$ cat config.mk
export PLATFORM = asap7
export DESIGN_NAME = vga_flag_latch_bank
export DESIGN_NICKNAME = d
export VERILOG_FILES = /design/src/rtl/vga_flag_latch_bank.sv
export SDC_FILE = /design/constraint.sdc
export NUM_CORES = 1
export LEC_CHECK = 0
export BUFFER_PORTS_ARGS = -buffer_cell BUFx2_ASAP7_75t_R
export CAP_MARGIN = 30
export CORE_UTILIZATION = 40
export CORNER = TC
export CTS_CLUSTER_DIAMETER = 30
export DETAILED_ROUTE_END_ITERATION = 6
export SLEW_MARGIN = 30
export SYNTH_ARGS = -nofsm -noshare
export SYNTH_HDL_FRONTEND = slang
export SYNTH_SLANG_ARGS = --single-unit
$ cat constraint.sdc
# times in ps, capacitances in fF
create_clock -name clk -period 280 [get_ports clk]
set_input_delay 14 -clock clk [delete_from_list [all_inputs] [get_ports clk]]
set_output_delay 14 -clock clk [all_outputs]
set_load 0.5 [all_outputs]
$ cat src/rtl/vga_flag_latch_bank.sv
// Bank of WIDTH clocked set/clear flags for VGA control events. Each flag has optional
// input synchronisers, optional edge triggering, rise/fall pulses and a saturating rise counter.
module vga_flag_latch_bank #(
  parameter int WIDTH        = 4,
  parameter int SYNC_STAGES  = 2,
  parameter int SET_DOMINANT = 0,
  parameter int EDGE_MODE    = 0,
  parameter int CNT_W        = 8
) (
  input  logic                   clk,
  input  logic                   reset,
  input  logic [WIDTH-1:0]       set,
  input  logic [WIDTH-1:0]       clr,
  input  logic                   cnt_clear,
  output logic [WIDTH-1:0]       q,
  output logic [WIDTH-1:0]       q_rise,
  output logic [WIDTH-1:0]       q_fall,
  output logic                   any_q,
  output logic [WIDTH*CNT_W-1:0] rise_cnt
);

  localparam logic             SET_WINS = (SET_DOMINANT != 0);
  localparam logic [CNT_W-1:0] CNT_MAX  = '1;
  localparam logic [CNT_W-1:0] CNT_ONE  = CNT_W'(1);

  logic [WIDTH-1:0] s, c;    // synchronised requests
  logic [WIDTH-1:0] es, ec;  // effective requests after optional edge detection
  logic [WIDTH-1:0] n;       // next flag state
  logic [WIDTH-1:0] rise;

  generate
    if (SYNC_STAGES == 0) begin : g_nosync
      assign s = set;
      assign c = clr;
    end else begin : g_sync
      logic [WIDTH-1:0] s_chain [SYNC_STAGES];
      logic [WIDTH-1:0] c_chain [SYNC_STAGES];

      // NOTE: every flop here uses <= so all stages shift on the same edge; blocking
      // assignments would collapse the chain into a single stage.
      always_ff @(posedge clk or posedge reset) begin
        if (reset) begin
          for (int k = 0; k < SYNC_STAGES; k++) begin
            s_chain[k] <= '0;
            c_chain[k] <= '0;
          end
        end else begin
          s_chain[0] <= set;
          c_chain[0] <= clr;
          for (int k = 1; k < SYNC_STAGES; k++) begin
            s_chain[k] <= s_chain[k-1];
            c_chain[k] <= c_chain[k-1];
          end
        end
      end

      assign s = s_chain[SYNC_STAGES-1];
      assign c = c_chain[SYNC_STAGES-1];
    end

    if (EDGE_MODE != 0) begin : g_edge
      logic [WIDTH-1:0] s_d, c_d;

      always_ff @(posedge clk or posedge reset) begin
        if (reset) begin
          s_d <= '0;
          c_d <= '0;
        end else begin
          s_d <= s;
          c_d <= c;
        end
      end

      assign es = s & ~s_d;
      assign ec = c & ~c_d;
    end else begin : g_level
      assign es = s;
      assign ec = c;
    end
  endgenerate

  // Conflicting requests resolve to the configured winner; idle channels hold.
  assign n    = (es & ~ec) | (~es & ~ec & q) | (es & ec & {WIDTH{SET_WINS}});
  assign rise = n & ~q;

  always_ff @(posedge clk or posedge reset) begin
    if (reset) begin
      q      <= '0;
      q_rise <= '0;
      q_fall <= '0;
      any_q  <= 1'b0;
    end else begin
      q      <= n;
      q_rise <= rise;
      q_fall <= ~n & q;
      any_q  <= |n;
    end
  end

  logic [CNT_W-1:0] cnt [WIDTH];

  // NOTE: the counter array is ordinary flops, not RAM, so it is cleared by reset
  // like any other state; a RAM-mapped array could not be reset this way.
  always_ff @(posedge clk or posedge reset) begin
    if (reset) begin
      for (int i = 0; i < WIDTH; i++) cnt[i] <= '0;
    end else begin
      for (int i = 0; i < WIDTH; i++) begin
        if (cnt_clear)
          cnt[i] <= rise[i] ? CNT_ONE : '0;
        else if (rise[i] && cnt[i] != CNT_MAX)
          cnt[i] <= cnt[i] + CNT_ONE;
      end
    end
  end

  for (genvar gi = 0; gi < WIDTH; gi++) begin : g_cnt_out
    assign rise_cnt[gi*CNT_W +: CNT_W] = cnt[gi];
  end

endmodule

==> impl_table.tex, run 1 <==
\begin{tabular}{lr}
\hline
Metric & Value \\
\hline
\multicolumn{2}{l}{\textbf{Timing}} \\
Skew final & roughly 5.9 ps \\
Min Tclk post-route & around 260 ps \\
Fin Setup TNS & 0 ps \\
Part of the cycle the worst path needs & 0.928 \\
Final setup violation count & 0 \\
Setup repair after global routing missed its margin & false \\
Count of final max-slew check failures & 0 \\
Final number of hold-violating endpoints & 0 \\
PnR worst setup slack & $\sim$20 ps \\
Worst Tran Pin Value & 131 ps \\
Peak clock frequency supported by timing & between 3 and 4 GHz \\
Relative slew margins & 0.591 \\
\multicolumn{2}{l}{\textbf{Setup path}} \\
CP endpoint kind & register \\
Crit Path Max Fanout & 8 \\
Kind of cell adding the most delay to the critical path & simple AND/OR/NAND/NOR gates \\
Slowest stage cell, crit path & DFFASRHQNx1 \\
Ordered list of cells on the worst path & OR3x1, OR5x1, OR3x1, OA211x2 \\
Setup crit start kind & register \\
Endpoint required time on the critical path & 337 ps \\
Crit path kind & reg -> reg \\
Data arrival at the endpoint of the critical path & $\sim$320 ps \\
Max incr delay on CP & 74 ps \\
Buf+Inv Stages, Crit Path & 0 \\
Most frequent cell on the critical path & OR3x1 \\
\multicolumn{2}{l}{\textbf{Clock network}} \\
Post-cts resize count & 0 \\
Max clock buf depth & 2 \\
Clock Pin Slew Worst Setup and Hold Paths & around 32 ps \\
CTS root buffer & BUFx2 \\
Worst-Skew Late Latency & between 60 and 70 ps \\
Number of sinks on the clock net & 61 \\
Number of setup buffers added after CTS & 0 \\
Inserted Clock Buffers & 9 \\
Max H-tree Level & 3 \\
Clock tree from TritonCTS & done \\
\multicolumn{2}{l}{\textbf{Synthesis}} \\
Ys Warns & 1 \\
Syn\_area\_per\_cell & about 0.15 µm² \\
Instance count of the mapped netlist & around 270 \\
Flip-flop and latch count after synthesis & 61 \\
Number of distinct library cell variants in the gate-level netlist after synthesis & 25 \\
Seq/Total Area, Yosys & 0.572 \\
Post-Synthesis Cell Area & 40.4 µm² \\
\multicolumn{2}{l}{\textbf{Cells and area}} \\
Count of filler cells inserted in the layout & around 550 \\
Commonest non-fill, non-tap cell in the layout & BUFx2 \\
Fraction of final layout cells with drive strength greater than 1 & 0.317 \\
Number of antenna diodes & 0 \\
Final layout net count & 451 \\
Relative area change from synthesis to final layout & 33.5\% \\
Top library cells by usage in the layout, fill and taps aside & 100 x BUFx2, 70 x INVx1, 61 x DFFASRHQNx1, 61 x TIEHIx1 \\
\multicolumn{2}{l}{\textbf{Die}} \\
Die Height & about 12 µm \\
Core region area & about 97 µm² \\
Die Area & between 100 and 150 µm² \\
Starting density of the core & 0.417 \\
Floorplan row count & 36 \\
Number of top-level pins & between 50 and 60 \\
Die X & between 10 and 15 µm \\
\multicolumn{2}{l}{\textbf{Outcome}} \\
Status & completed \\
\multicolumn{2}{l}{\textbf{Worst hold path}} \\
Worst hold path type & in -> async \\
\multicolumn{2}{l}{\textbf{GRT}} \\
Via count of the first global-routing pass & about 2900 \\
Total overflow reported by the global router & 0 \\
Largest net degree at the start of global routing & 33 \\
First-pass GRT wire length & approximately 1300 µm \\
GRT Util Overall & 0.0676 \\
\multicolumn{2}{l}{\textbf{Drt}} \\
Total Wirelength & just under 800 µm \\
Final antenna-violating net count & 0 \\
Mean routed wirelength per cell & between 1.5 and 2 µm \\
Number of vias after detailed routing & 3001 \\
Initial detailed-routing violation count & 39 \\
Average via count per standard cell & 5.80 \\
DRC violations left & 0 \\
DR pass1 iterations & 3 \\
\multicolumn{2}{l}{\textbf{Job}} \\
MaxCap Viol Count & 0 \\
\multicolumn{2}{l}{\textbf{Pwr}} \\
Leakage power & $\sim$37 nW \\
IR drop worst, VDD & $\sim$2600 µV \\
Power density over the cells & 7800 mW/mm² \\
\multicolumn{2}{l}{\textbf{Placed design}} \\
Buffers on Ports & 55 \\
Detailed placer's ending HPWL & between 500 and 600 µm \\
Worst Setup Slack post-DPL & $\sim$27 ps \\
Weighted congestion at the end of routability-driven global placement & between 0.5 and 0.6 \\
\hline
\end{tabular}
-- per-layer routing --
metal / GRT usage / routed length (µm) / up-vias
M7: 0 / 0 / -
M1: - / - / 1174
M5: 0.0264 / 25 / 0
M3: 0.131 / 375 / 136
M6: 0 / 0 / 0
M4: 0.0288 / 62 / 33
M2: 0.148 / 313 / 1658
-- logic make-up (layout without fill, tap and decap cells) --
kind of cell	count (synthesis)	after routing	share of synthesized area
flops	61	61	0.572
simple gates	90	90	0.214
buf+inv	77	188	0.0880
other cells	1	61	0.00108
compound gates	45	45	0.125
-- metrics by stage --
stage / cells / total power, mW / util / instance area [µm²] / hold WS [ps]
CTS: 517 / 0.425 / 0.556 / 54.0 / 8.30
detailed placement: 466 / 0.235 / 0.513 / 49.8 / 19.5
global placement: 466 / 0.235 / 0.513 / 49.8 / 19.4
finish: 517 / 0.421 / 0.556 / 54.0 / 9.95
floorplan: 334 / 0.219 / - / 43.1 / 3.62
global route: 517 / 0.438 / 0.556 / 54.0 / 8.76
-- worst register-to-register path: cells and delay by family (launching register included) --
family          cells  stage delay [ps]
simple gates        3              146
flops               1               74
compound gates      1               35
-- cell type report --
type	instances	area (µm²)	area share
Sequential cell	61	23.1	0.428
Multi-Input combinational cell	135	13.7	0.254
Timing Repair Buffer	101	7.64	0.141
Tap cell	72	2.10	0.0389
Clock inverter	2	0.146	0.00270
Inverter	71	3.12	0.0578
Clock buffer	14	1.49	0.0275
Tie cell	61	2.67	0.0494
-- registers in the layout, summed over array words and instances, names as in the netlist --
signal	count
any_q	1
c	4
es	4
g_sync.c_chain	4
g_sync.s_chain	4
q	4
q_fall	4
q_rise	4
rise_cnt	32
-- cell usage after synthesis --
cell | instances | area share
AND2x2 | 1 | 0.0022
AND3x1 | 11 | 0.024
AND4x1 | 4 | 0.010
AND5x1 | 4 | 0.012
AO21x1 | 13 | 0.028
AOI211x1 | 2 | 0.0087
AOI21x1 | 7 | 0.020
AOI221x1 | 2 | 0.010
BUFx2 | 5 | 0.0090
BUFx3 | 1 | 0.0022
DFFASRHQNx1 | 61 | 0.57
INVx1 | 71 | 0.077
NAND2x1 | 2 | 0.0043
NAND3x1 | 1 | 0.0040
NOR2x1 | 20 | 0.043
NOR3x1 | 2 | 0.0079
OA211x2 | 7 | 0.020
OA21x2 | 8 | 0.020
OAI21x1 | 6 | 0.017
OR2x2 | 6 | 0.013
OR2x4 | 1 | 0.0029
OR3x1 | 20 | 0.043
OR4x1 | 10 | 0.025
OR5x1 | 8 | 0.023
TIEHIx1 | 1 | 0.0011
-- path summary, 6_finish.rpt --
check / endpoint / slack, ps / startpoint / cells after the start
worst max-delay path: rise_cnt[20] / 20 / rise_cnt[18] / 4
worst min register to register: c[0] / 40 / g_sync.c_chain[4] / 1
worst min-delay path: rise_cnt[2] / 10 / reset / 4
max in group asynchronous: rise_cnt[9] / 168 / reset / 5
min in group clk: rise_cnt[31] / 12 / cnt_clear / 4
worst max register to register: rise_cnt[20] / 20 / rise_cnt[18] / 4
-- what timing repair did --
action / CTS / global route
endpoints found under the setup margin: 0 / 0
hold buffers: 35 / 0
endpoints found under the hold margin: 46 / 0
-- power breakdown --
group          leakage [nW]  switching, mW  total, mW  internal [mW]
logic                  25.2         0.0307     0.0542         0.0235
clock network          1.93         0.0921      0.184         0.0918
registers              9.58        0.00654      0.183          0.177
total                  36.7          0.129      0.421          0.292
No activity file was read; power rests on OpenSTA's default activity.
==> run 2, diff against run 1 <==
--- a/config.mk
+++ b/config.mk
@@ -7,7 +7,8 @@
 export LEC_CHECK = 0
 export BUFFER_PORTS_ARGS = -buffer_cell BUFx2_ASAP7_75t_R
 export CAP_MARGIN = 30
-export CORE_UTILIZATION = 40
+export CORE_ASPECT_RATIO = 1.5
+export CORE_UTILIZATION = 35
 export CORNER = TC
 export CTS_CLUSTER_DIAMETER = 30
 export DETAILED_ROUTE_END_ITERATION = 6
==> run 2 against run 1 <==
  * Fmax is 0.12% higher
  * Non-clock buffer count is 1 higher
  * Sequential share of layout area is 0.64 points lower
  * Clock power is 7% higher
  * Combinational power hardly changed
  * Global-route usage is 0.28 points lower
  * Critical path type unchanged
  * Critical endpoint unchanged
  * Largest cell class unchanged
==> impl_table.tex, run 2 (synthesis results as in run 1) <==
\begin{tabular}{lr}
\hline
Metric & Value \\
\hline
\multicolumn{2}{l}{\textbf{Timing}} \\
Count of final max-slew check failures & 0 (unchanged) \\
Final setup violation count & 0 (unchanged) \\
Peak clock frequency supported by timing & 3.85 GHz (+0.12\%) \\
Relative slew margins & 0.652 (+0.0604) \\
Skew final & 3.67 ps (-2.27 ps) \\
Worst Tran Pin Value & 111 ps (-19.3 ps) \\
Min Tclk post-route & 259 ps (-0.301 ps) \\
Setup repair after global routing missed its margin & false \\
Final number of hold-violating endpoints & 0 (unchanged) \\
Worst slack on hold paths & 8.74 ps (-1.21 ps) \\
Part of the cycle the worst path needs & 0.927 (-0.00108) \\
Fin Setup TNS & 0 ps (unchanged) \\
PnR worst setup slack & 20.5 ps (+0.301 ps) \\
\multicolumn{2}{l}{\textbf{Pwr}} \\
Sw Share & 0.288 (-0.0194) \\
IR drop worst, VDD & 2360 µV (-9.2\%) \\
Leakage power & 37.0 nW (+0.85\%) \\
Power density over the cells & 7940 mW/mm² (+1.8\%) \\
Power dissipated by switching net loads & 0.125 mW (-3.2\%) \\
Internal power component & 0.310 mW (+6.3\%) \\
Power, Total & 0.436 mW (+3.4\%) \\
Clk pwr share & 0.453 (+0.017) \\
Combinational cell fraction of total power & 0.124 (-0.005) \\
Share of total power in sequential cells & 0.423 (-0.012) \\
\multicolumn{2}{l}{\textbf{Placed design}} \\
Worst Setup Slack post-DPL & 22.0 ps (-4.62 ps) \\
Detailed placer's ending HPWL & 558 µm (+3.3\%) \\
Buffers on Ports & 55 (unchanged) \\
Weighted congestion at the end of routability-driven global placement & 0.535 (+6.3\%) \\
Placed cells & 491 (+5.4\%) \\
Instance area after placement & 50.5 µm² (+1.5\%) \\
\multicolumn{2}{l}{\textbf{Setup path}} \\
Crit Path Max Fanout & 8 (unchanged) \\
Crit path kind & reg -> reg \\
Kind of cell adding the most delay to the critical path & simple AND/OR/NAND/NOR gates \\
Slowest stage cell, crit path & OR5x1 \\
Endpoint required time on the critical path & 338 ps (about the same) \\
Ordered list of cells on the worst path & OR3x1, OR5x1, OR3x1, OA211x2 \\
Buf+Inv Stages, Crit Path & 0 (unchanged) \\
Data arrival at the endpoint of the critical path & 318 ps (about the same) \\
Setup crit start kind & register \\
Max incr delay on CP & 74 ps (about the same) \\
Most frequent cell on the critical path & OR3x1 \\
CP endpoint kind & register \\
\multicolumn{2}{l}{\textbf{Die}} \\
Number of top-level pins & 56 (unchanged) \\
Core region area & 113 µm² (+17\%) \\
Die Area & 163 µm² (+12\%) \\
Die Height & 15.2 µm (+26\%) \\
Die X & 10.8 µm (-11\%) \\
Floorplan row count & 48 (+33\%) \\
Starting density of the core & 0.357 (-0.0598) \\
\multicolumn{2}{l}{\textbf{Cells and area}} \\
Relative area change from synthesis to final layout & 35.5\% \\
Final design utilization & 0.484 (-0.0726) \\
Top library cells by usage in the layout, fill and taps aside & 93 x BUFx2, 70 x INVx1, 61 x DFFASRHQNx1, 61 x TIEHIx1 \\
Post-Layout Cell Count & 541 (+4.6\%) \\
Number of flip-flops under the largest register name & 32 (unchanged) \\
Final cell area excluding filler cells & 54.8 µm² (+1.5\%) \\
Number of antenna diodes & 0 (unchanged) \\
Fraction of final layout cells with drive strength greater than 1 & 0.317 (unchanged) \\
Count of filler cells inserted in the layout & 650 (+18\%) \\
Commonest non-fill, non-tap cell in the layout & BUFx2 \\
Final layout net count & 452 (+0.22\%) \\
\multicolumn{2}{l}{\textbf{Clock network}} \\
Inserted Clock Buffers & 9 (unchanged) \\
Number of sinks on the clock net & 61 (unchanged) \\
Number of setup buffers added after CTS & 0 (unchanged) \\
CTS root buffer & BUFx4 \\
Max clock buf depth & 2 (unchanged) \\
Max H-tree Level & 3 (unchanged) \\
Clock Pin Slew Worst Setup and Hold Paths & 20 ps (-13 ps) \\
Worst-Skew Late Latency & 61 ps (about the same) \\
Clock tree from TritonCTS & done \\
\multicolumn{2}{l}{\textbf{Job}} \\
MaxCap Viol Count & 0 (unchanged) \\
\multicolumn{2}{l}{\textbf{Outcome}} \\
Status & completed \\
\multicolumn{2}{l}{\textbf{Drt}} \\
Mean routed wirelength per cell & 1.49 µm (-0.86\%) \\
Initial detailed-routing violation count & 50 (+28\%) \\
DR pass1 iterations & 3 (unchanged) \\
Average via count per standard cell & 5.54 (-4.5\%) \\
Final antenna-violating net count & 0 (unchanged) \\
Number of vias after detailed routing & 2998 (-0.10\%) \\
DRC violations left & 0 (unchanged) \\
Total Wirelength & 805 µm (+3.7\%) \\
\multicolumn{2}{l}{\textbf{Worst hold path}} \\
Worst hold path type & in -> async \\
\multicolumn{2}{l}{\textbf{GRT}} \\
Total overflow reported by the global router & 0 (unchanged) \\
GRT Util Overall & 0.0648 (-0.00282) \\
First-pass GRT wire length & 1310 µm (+2.6\%) \\
Via count of the first global-routing pass & 2944 (+3.0\%) \\
Largest net degree at the start of global routing & 38 (+15\%) \\
\hline
\end{tabular}
[run 2: cell count changes in the layout (fill, tap and decap cells not counted)]
cell / delta
BUFx4: +9
BUFx8: -1
BUFx6f: +1
BUFx10: -1
BUFx3: +1
BUFx2: -7
INVx3: -2
[run 2: per-layer routing]
layer | wire (µm) | global-route usage | up-vias
M1 | - | - | 1175
M3 | 419 | 0.134 | 133
M6 | 0 | 0 | 0
M2 | 289 | 0.125 | 1652
M4 | 62 | 0.0297 | 38
M7 | 0 | 0 | -
M5 | 33 | 0.0288 | 0
[run 2: path summary, 6_finish.rpt]
kind | slack [ps] | end | start | cells after the start
worst max register to register | 21 | rise_cnt[20] | rise_cnt[17] | 4
worst min-delay path | 9 | q_rise[3] | reset | 4
worst max-delay path | 21 | rise_cnt[20] | rise_cnt[17] | 4
min in group clk | 13 | rise_cnt[28] | cnt_clear | 4
max in group asynchronous | 181 | c[1] | reset | 5
worst min register to register | 44 | es[2] | g_sync.s_chain[6] | 1
[run 2: what timing repair did]
| action | in CTS | in global routing |
|---|---|---|
| resized for setup | 0 | 0 |
| hold buffers | 28 | 7 |
| hold endpoints to repair | 40 | 7 |
[run 2: tightest hold or removal path: cells and delay by family]
| kind | cells | cell delay (ps) |
|---|---|---|
| buffers and inverters | 4 | 92 |
[run 2: power by group through the flow]
stage / Clock, mW / Sequential [mW] / Combinational (mW)
3_3_place_gp: 0 / 0.189 / 0.0458
6_report: 0.197 / 0.184 / 0.0539
5_1_grt: 0.210 / 0.185 / 0.0578
4_1_cts: 0.202 / 0.184 / 0.0526
2_1_floorplan: 0 / 0.189 / 0.0297
3_5_place_dp: 0 / 0.189 / 0.0459
[run 2: area by class of cell]
type	count	area, µm²	share of cell area
Clock buffer	15	1.72	0.0314
Inverter	71	3.12	0.0569
Multi-Input combinational cell	135	13.7	0.250
Sequential cell	61	23.1	0.422
Tap cell	96	2.80	0.0511
Tie cell	61	2.67	0.0487
Timing Repair Buffer	102	7.67	0.140
==> run 3, diff against run 2 <==
==> constraint.sdc (replaced) <==
# times in ps, capacitances in fF
create_clock -name clk -period 325 [get_ports clk]
set_input_delay 16.25 -clock clk [delete_from_list [all_inputs] [get_ports clk]]
set_output_delay 16.25 -clock clk [all_outputs]
set_load 0.5 [all_outputs]
==> run 3 against run 2 <==
  * Largest cell class unchanged
  * Design area down 2.6%
  * Clock-buffer cell count down 1
  * Critical endpoint unchanged
  * Fmax down 4.8%
  * Sequential cell count unchanged
  * Die area unchanged
  * Sequential power down 13%
==> impl_table.tex, run 3 (synthesis results as in run 1) <==
\begin{tabular}{lr}
\hline
Metric & Value \\
\hline
\multicolumn{2}{l}{\textbf{Worst hold path}} \\
Hold Crit Endpoint & g\_sync.s\_chain[7] \\
Worst hold path type & in -> reg \\
Worst hold path cell count & 4 \\
Min-delay src & set[3] \\
\multicolumn{2}{l}{\textbf{Pwr}} \\
Clk pwr share & 0.468 (+0.015) \\
Power dissipated by switching net loads & 0.112 mW (-11\%) \\
Combinational cell fraction of total power & 0.107 (-0.017) \\
Leakage power & 34.8 nW (-5.8\%) \\
Sw Share & 0.295 (+0.00792) \\
Internal power component & 0.266 mW (-14\%) \\
IR drop worst, VDD & 2260 µV (-4.1\%) \\
Share of total power in sequential cells & 0.424 (about the same) \\
Power density over the cells & 7070 mW/mm² (-11\%) \\
\multicolumn{2}{l}{\textbf{Placed design}} \\
Detailed placer's ending HPWL & 539 µm (-3.3\%) \\
Buffers on Ports & 55 (unchanged) \\
Worst Setup Slack post-DPL & 54.9 ps (+32.9 ps) \\
Weighted congestion at the end of routability-driven global placement & 0.512 (-4.3\%) \\
Placed cells & 482 (-1.8\%) \\
\multicolumn{2}{l}{\textbf{Timing}} \\
Relative slew margins & 0.416 (-0.235) \\
Count of final max-slew check failures & 0 (unchanged) \\
Final setup violation count & 0 (unchanged) \\
Min Tclk post-route & 273 ps (+13.1 ps) \\
Peak clock frequency supported by timing & 3.67 GHz (-4.8\%) \\
Worst slack on hold paths & 4.44 ps (-4.30 ps) \\
Final number of hold-violating endpoints & 0 (unchanged) \\
Fin Setup TNS & 0 ps (unchanged) \\
Setup repair after global routing missed its margin & false \\
Skew final & 4.04 ps (+0.370 ps) \\
PnR worst setup slack & 52.4 ps (+31.9 ps) \\
Worst Tran Pin Value & 187 ps (+75.3 ps) \\
Part of the cycle the worst path needs & 0.839 (-0.0880) \\
\multicolumn{2}{l}{\textbf{Setup path}} \\
Reg-to-reg endpoint & rise\_cnt[20] \\
Crit Path Max Fanout & 8 (unchanged) \\
Logic depth of the worst path, buffers included & 4 (unchanged) \\
Crit Reg-Reg Startpoint & rise\_cnt[16] \\
Setup crit start kind & register \\
CP endpoint kind & register \\
Kind of cell adding the most delay to the critical path & simple AND/OR/NAND/NOR gates \\
Max incr delay on CP & 76 ps (+2 ps) \\
Ordered list of cells on the worst path & OR3x1, OR5x1, OR3x1, OA211x2 \\
Crit path kind & reg -> reg \\
Worst reg2reg setup slack & 52 ps (+32 ps) \\
Data arrival at the endpoint of the critical path & 331 ps (+13 ps) \\
Buf+Inv Stages, Crit Path & 0 (unchanged) \\
Register-to-Register Path Depth & 4 (unchanged) \\
Endpoint required time on the critical path & 383 ps (+45 ps) \\
Slowest stage cell, crit path & DFFASRHQNx1 \\
Most frequent cell on the critical path & OR3x1 \\
\multicolumn{2}{l}{\textbf{Drt}} \\
Total Wirelength & 757 µm (-6.0\%) \\
Number of vias after detailed routing & 2913 (-2.8\%) \\
DR pass1 iterations & 3 (unchanged) \\
Mean routed wirelength per cell & 1.44 µm (-2.9\%) \\
Final antenna-violating net count & 0 (unchanged) \\
Average via count per standard cell & 5.56 (+0.32\%) \\
Initial detailed-routing violation count & 61 (+22\%) \\
DRC violations left & 0 (unchanged) \\
\multicolumn{2}{l}{\textbf{Clock network}} \\
Max clock buf depth & 2 (unchanged) \\
Number of sinks on the clock net & 61 (unchanged) \\
Inserted Clock Buffers & 9 (unchanged) \\
Number of setup buffers added after CTS & 0 (unchanged) \\
CTS root buffer & BUFx4 \\
Clock tree from TritonCTS & done \\
Clock Pin Slew Worst Setup and Hold Paths & 21 ps (+2 ps) \\
Max H-tree Level & 3 (unchanged) \\
Worst-Skew Late Latency & 62 ps (about the same) \\
\multicolumn{2}{l}{\textbf{Die}} \\
Die X & 10.8 µm (unchanged) \\
Core region area & 113 µm² (unchanged) \\
Number of top-level pins & 56 (unchanged) \\
Die Height & 15.2 µm (unchanged) \\
Die Area & 163 µm² (unchanged) \\
Floorplan row count & 48 (unchanged) \\
Starting density of the core & 0.357 (unchanged) \\
\multicolumn{2}{l}{\textbf{Cells and area}} \\
Number of antenna diodes & 0 (unchanged) \\
Final layout net count & 434 (-4.0\%) \\
Final design utilization & 0.471 (-0.0123) \\
Multi-input combinational cell area & 13.7 µm² (unchanged) \\
Footprint of the flip-flops and latches & 23.1 µm² (unchanged) \\
Fraction of final layout cells with drive strength greater than 1 & 0.290 (-0.0271) \\
Post-Layout Cell Count & 524 (-3.1\%) \\
Top library cells by usage in the layout, fill and taps aside & 83 x BUFx2, 70 x INVx1, 61 x DFFASRHQNx1, 61 x TIEHIx1 \\
Relative area change from synthesis to final layout & 32.1\% \\
Number of flip-flops under the largest register name & 32 (unchanged) \\
Count of filler cells inserted in the layout & 600 (-7.7\%) \\
Commonest non-fill, non-tap cell in the layout & BUFx2 \\
\multicolumn{2}{l}{\textbf{GRT}} \\
First-pass GRT wire length & 1260 µm (-4.2\%) \\
Total overflow reported by the global router & 0 (unchanged) \\
GRT Util Overall & 0.0612 (-0.00360) \\
Via count of the first global-routing pass & 2779 (-5.6\%) \\
Largest net degree at the start of global routing & 62 (+63\%) \\
\multicolumn{2}{l}{\textbf{Outcome}} \\
Status & completed \\
\multicolumn{2}{l}{\textbf{Job}} \\
MaxCap Viol Count & 0 (unchanged) \\
\hline
\end{tabular}
## run 3: changes by cell type in the layout (fill, tap and decap cells not counted), sizes merged
cell	previous run	this run
INV	71	73
BUF	117	98
## run 3: how the worst max path moves through the flow
stage | from | end | slack (ps)
global route | rise_cnt[16] | rise_cnt[20] | 46
detailed placement | rise_cnt[16] | rise_cnt[20] | 55
finish | rise_cnt[16] | rise_cnt[20] | 52
CTS | rise_cnt[16] | rise_cnt[20] | 53
global placement | rise_cnt[16] | rise_cnt[20] | 58
floorplan | rise_cnt[16] | rise_cnt[23] | 66
## run 3: stage by stage
step,cell area [µm²],power (mW)
2_1_floorplan,43.1,0.189
3_3_place_gp,49.7,0.200
3_5_place_dp,49.7,0.200
4_1_cts,53.3,0.380
5_1_grt,53.4,0.391
6_report,53.4,0.378
## run 3: metal layers
layer / wire length, µm / GRT usage / up-vias
M4: 69 / 0.0267 / 40
M5: 30 / 0.0260 / 0
M3: 396 / 0.127 / 143
M1: - / - / 1140
M6: 0 / 0 / 0
M7: 0 / 0 / -
M2: 261 / 0.120 / 1590
## run 3: layout make-up
cell class / instances / share of cell area
flip-flops and latches: 61 / 0.433
multi-input cells: 135 / 0.257
repair buffers: 84 / 0.115
inverters: 71 / 0.0584
well taps: 96 / 0.0524
tie cells: 61 / 0.0499
clock buffers: 14 / 0.0314
clock inverters: 2 / 0.00273
## run 3: timing repair
item                                   4_1_cts  5_1_grt
gates resized for setup                      0        0
endpoints found under the hold margin        8        2
hold buffers                                24        2
setup endpoints to repair                    0        0
## run 3: worst register-to-register path, stage delays in order (launching register included)
cell and delay, ps:
DFFASRHQNx1 76, OR3x1 48, OR5x1 75, OR3x1 36, OA211x2 35
## run 3: power by group through the flow
stage	logic [mW]	clock network, mW	registers, mW
2_1_floorplan	0.0256	0	0.163
3_3_place_gp	0.0355	0	0.164
3_5_place_dp	0.0356	0	0.164
4_1_cts	0.0404	0.180	0.160
5_1_grt	0.0438	0.187	0.161
6_report	0.0406	0.177	0.160
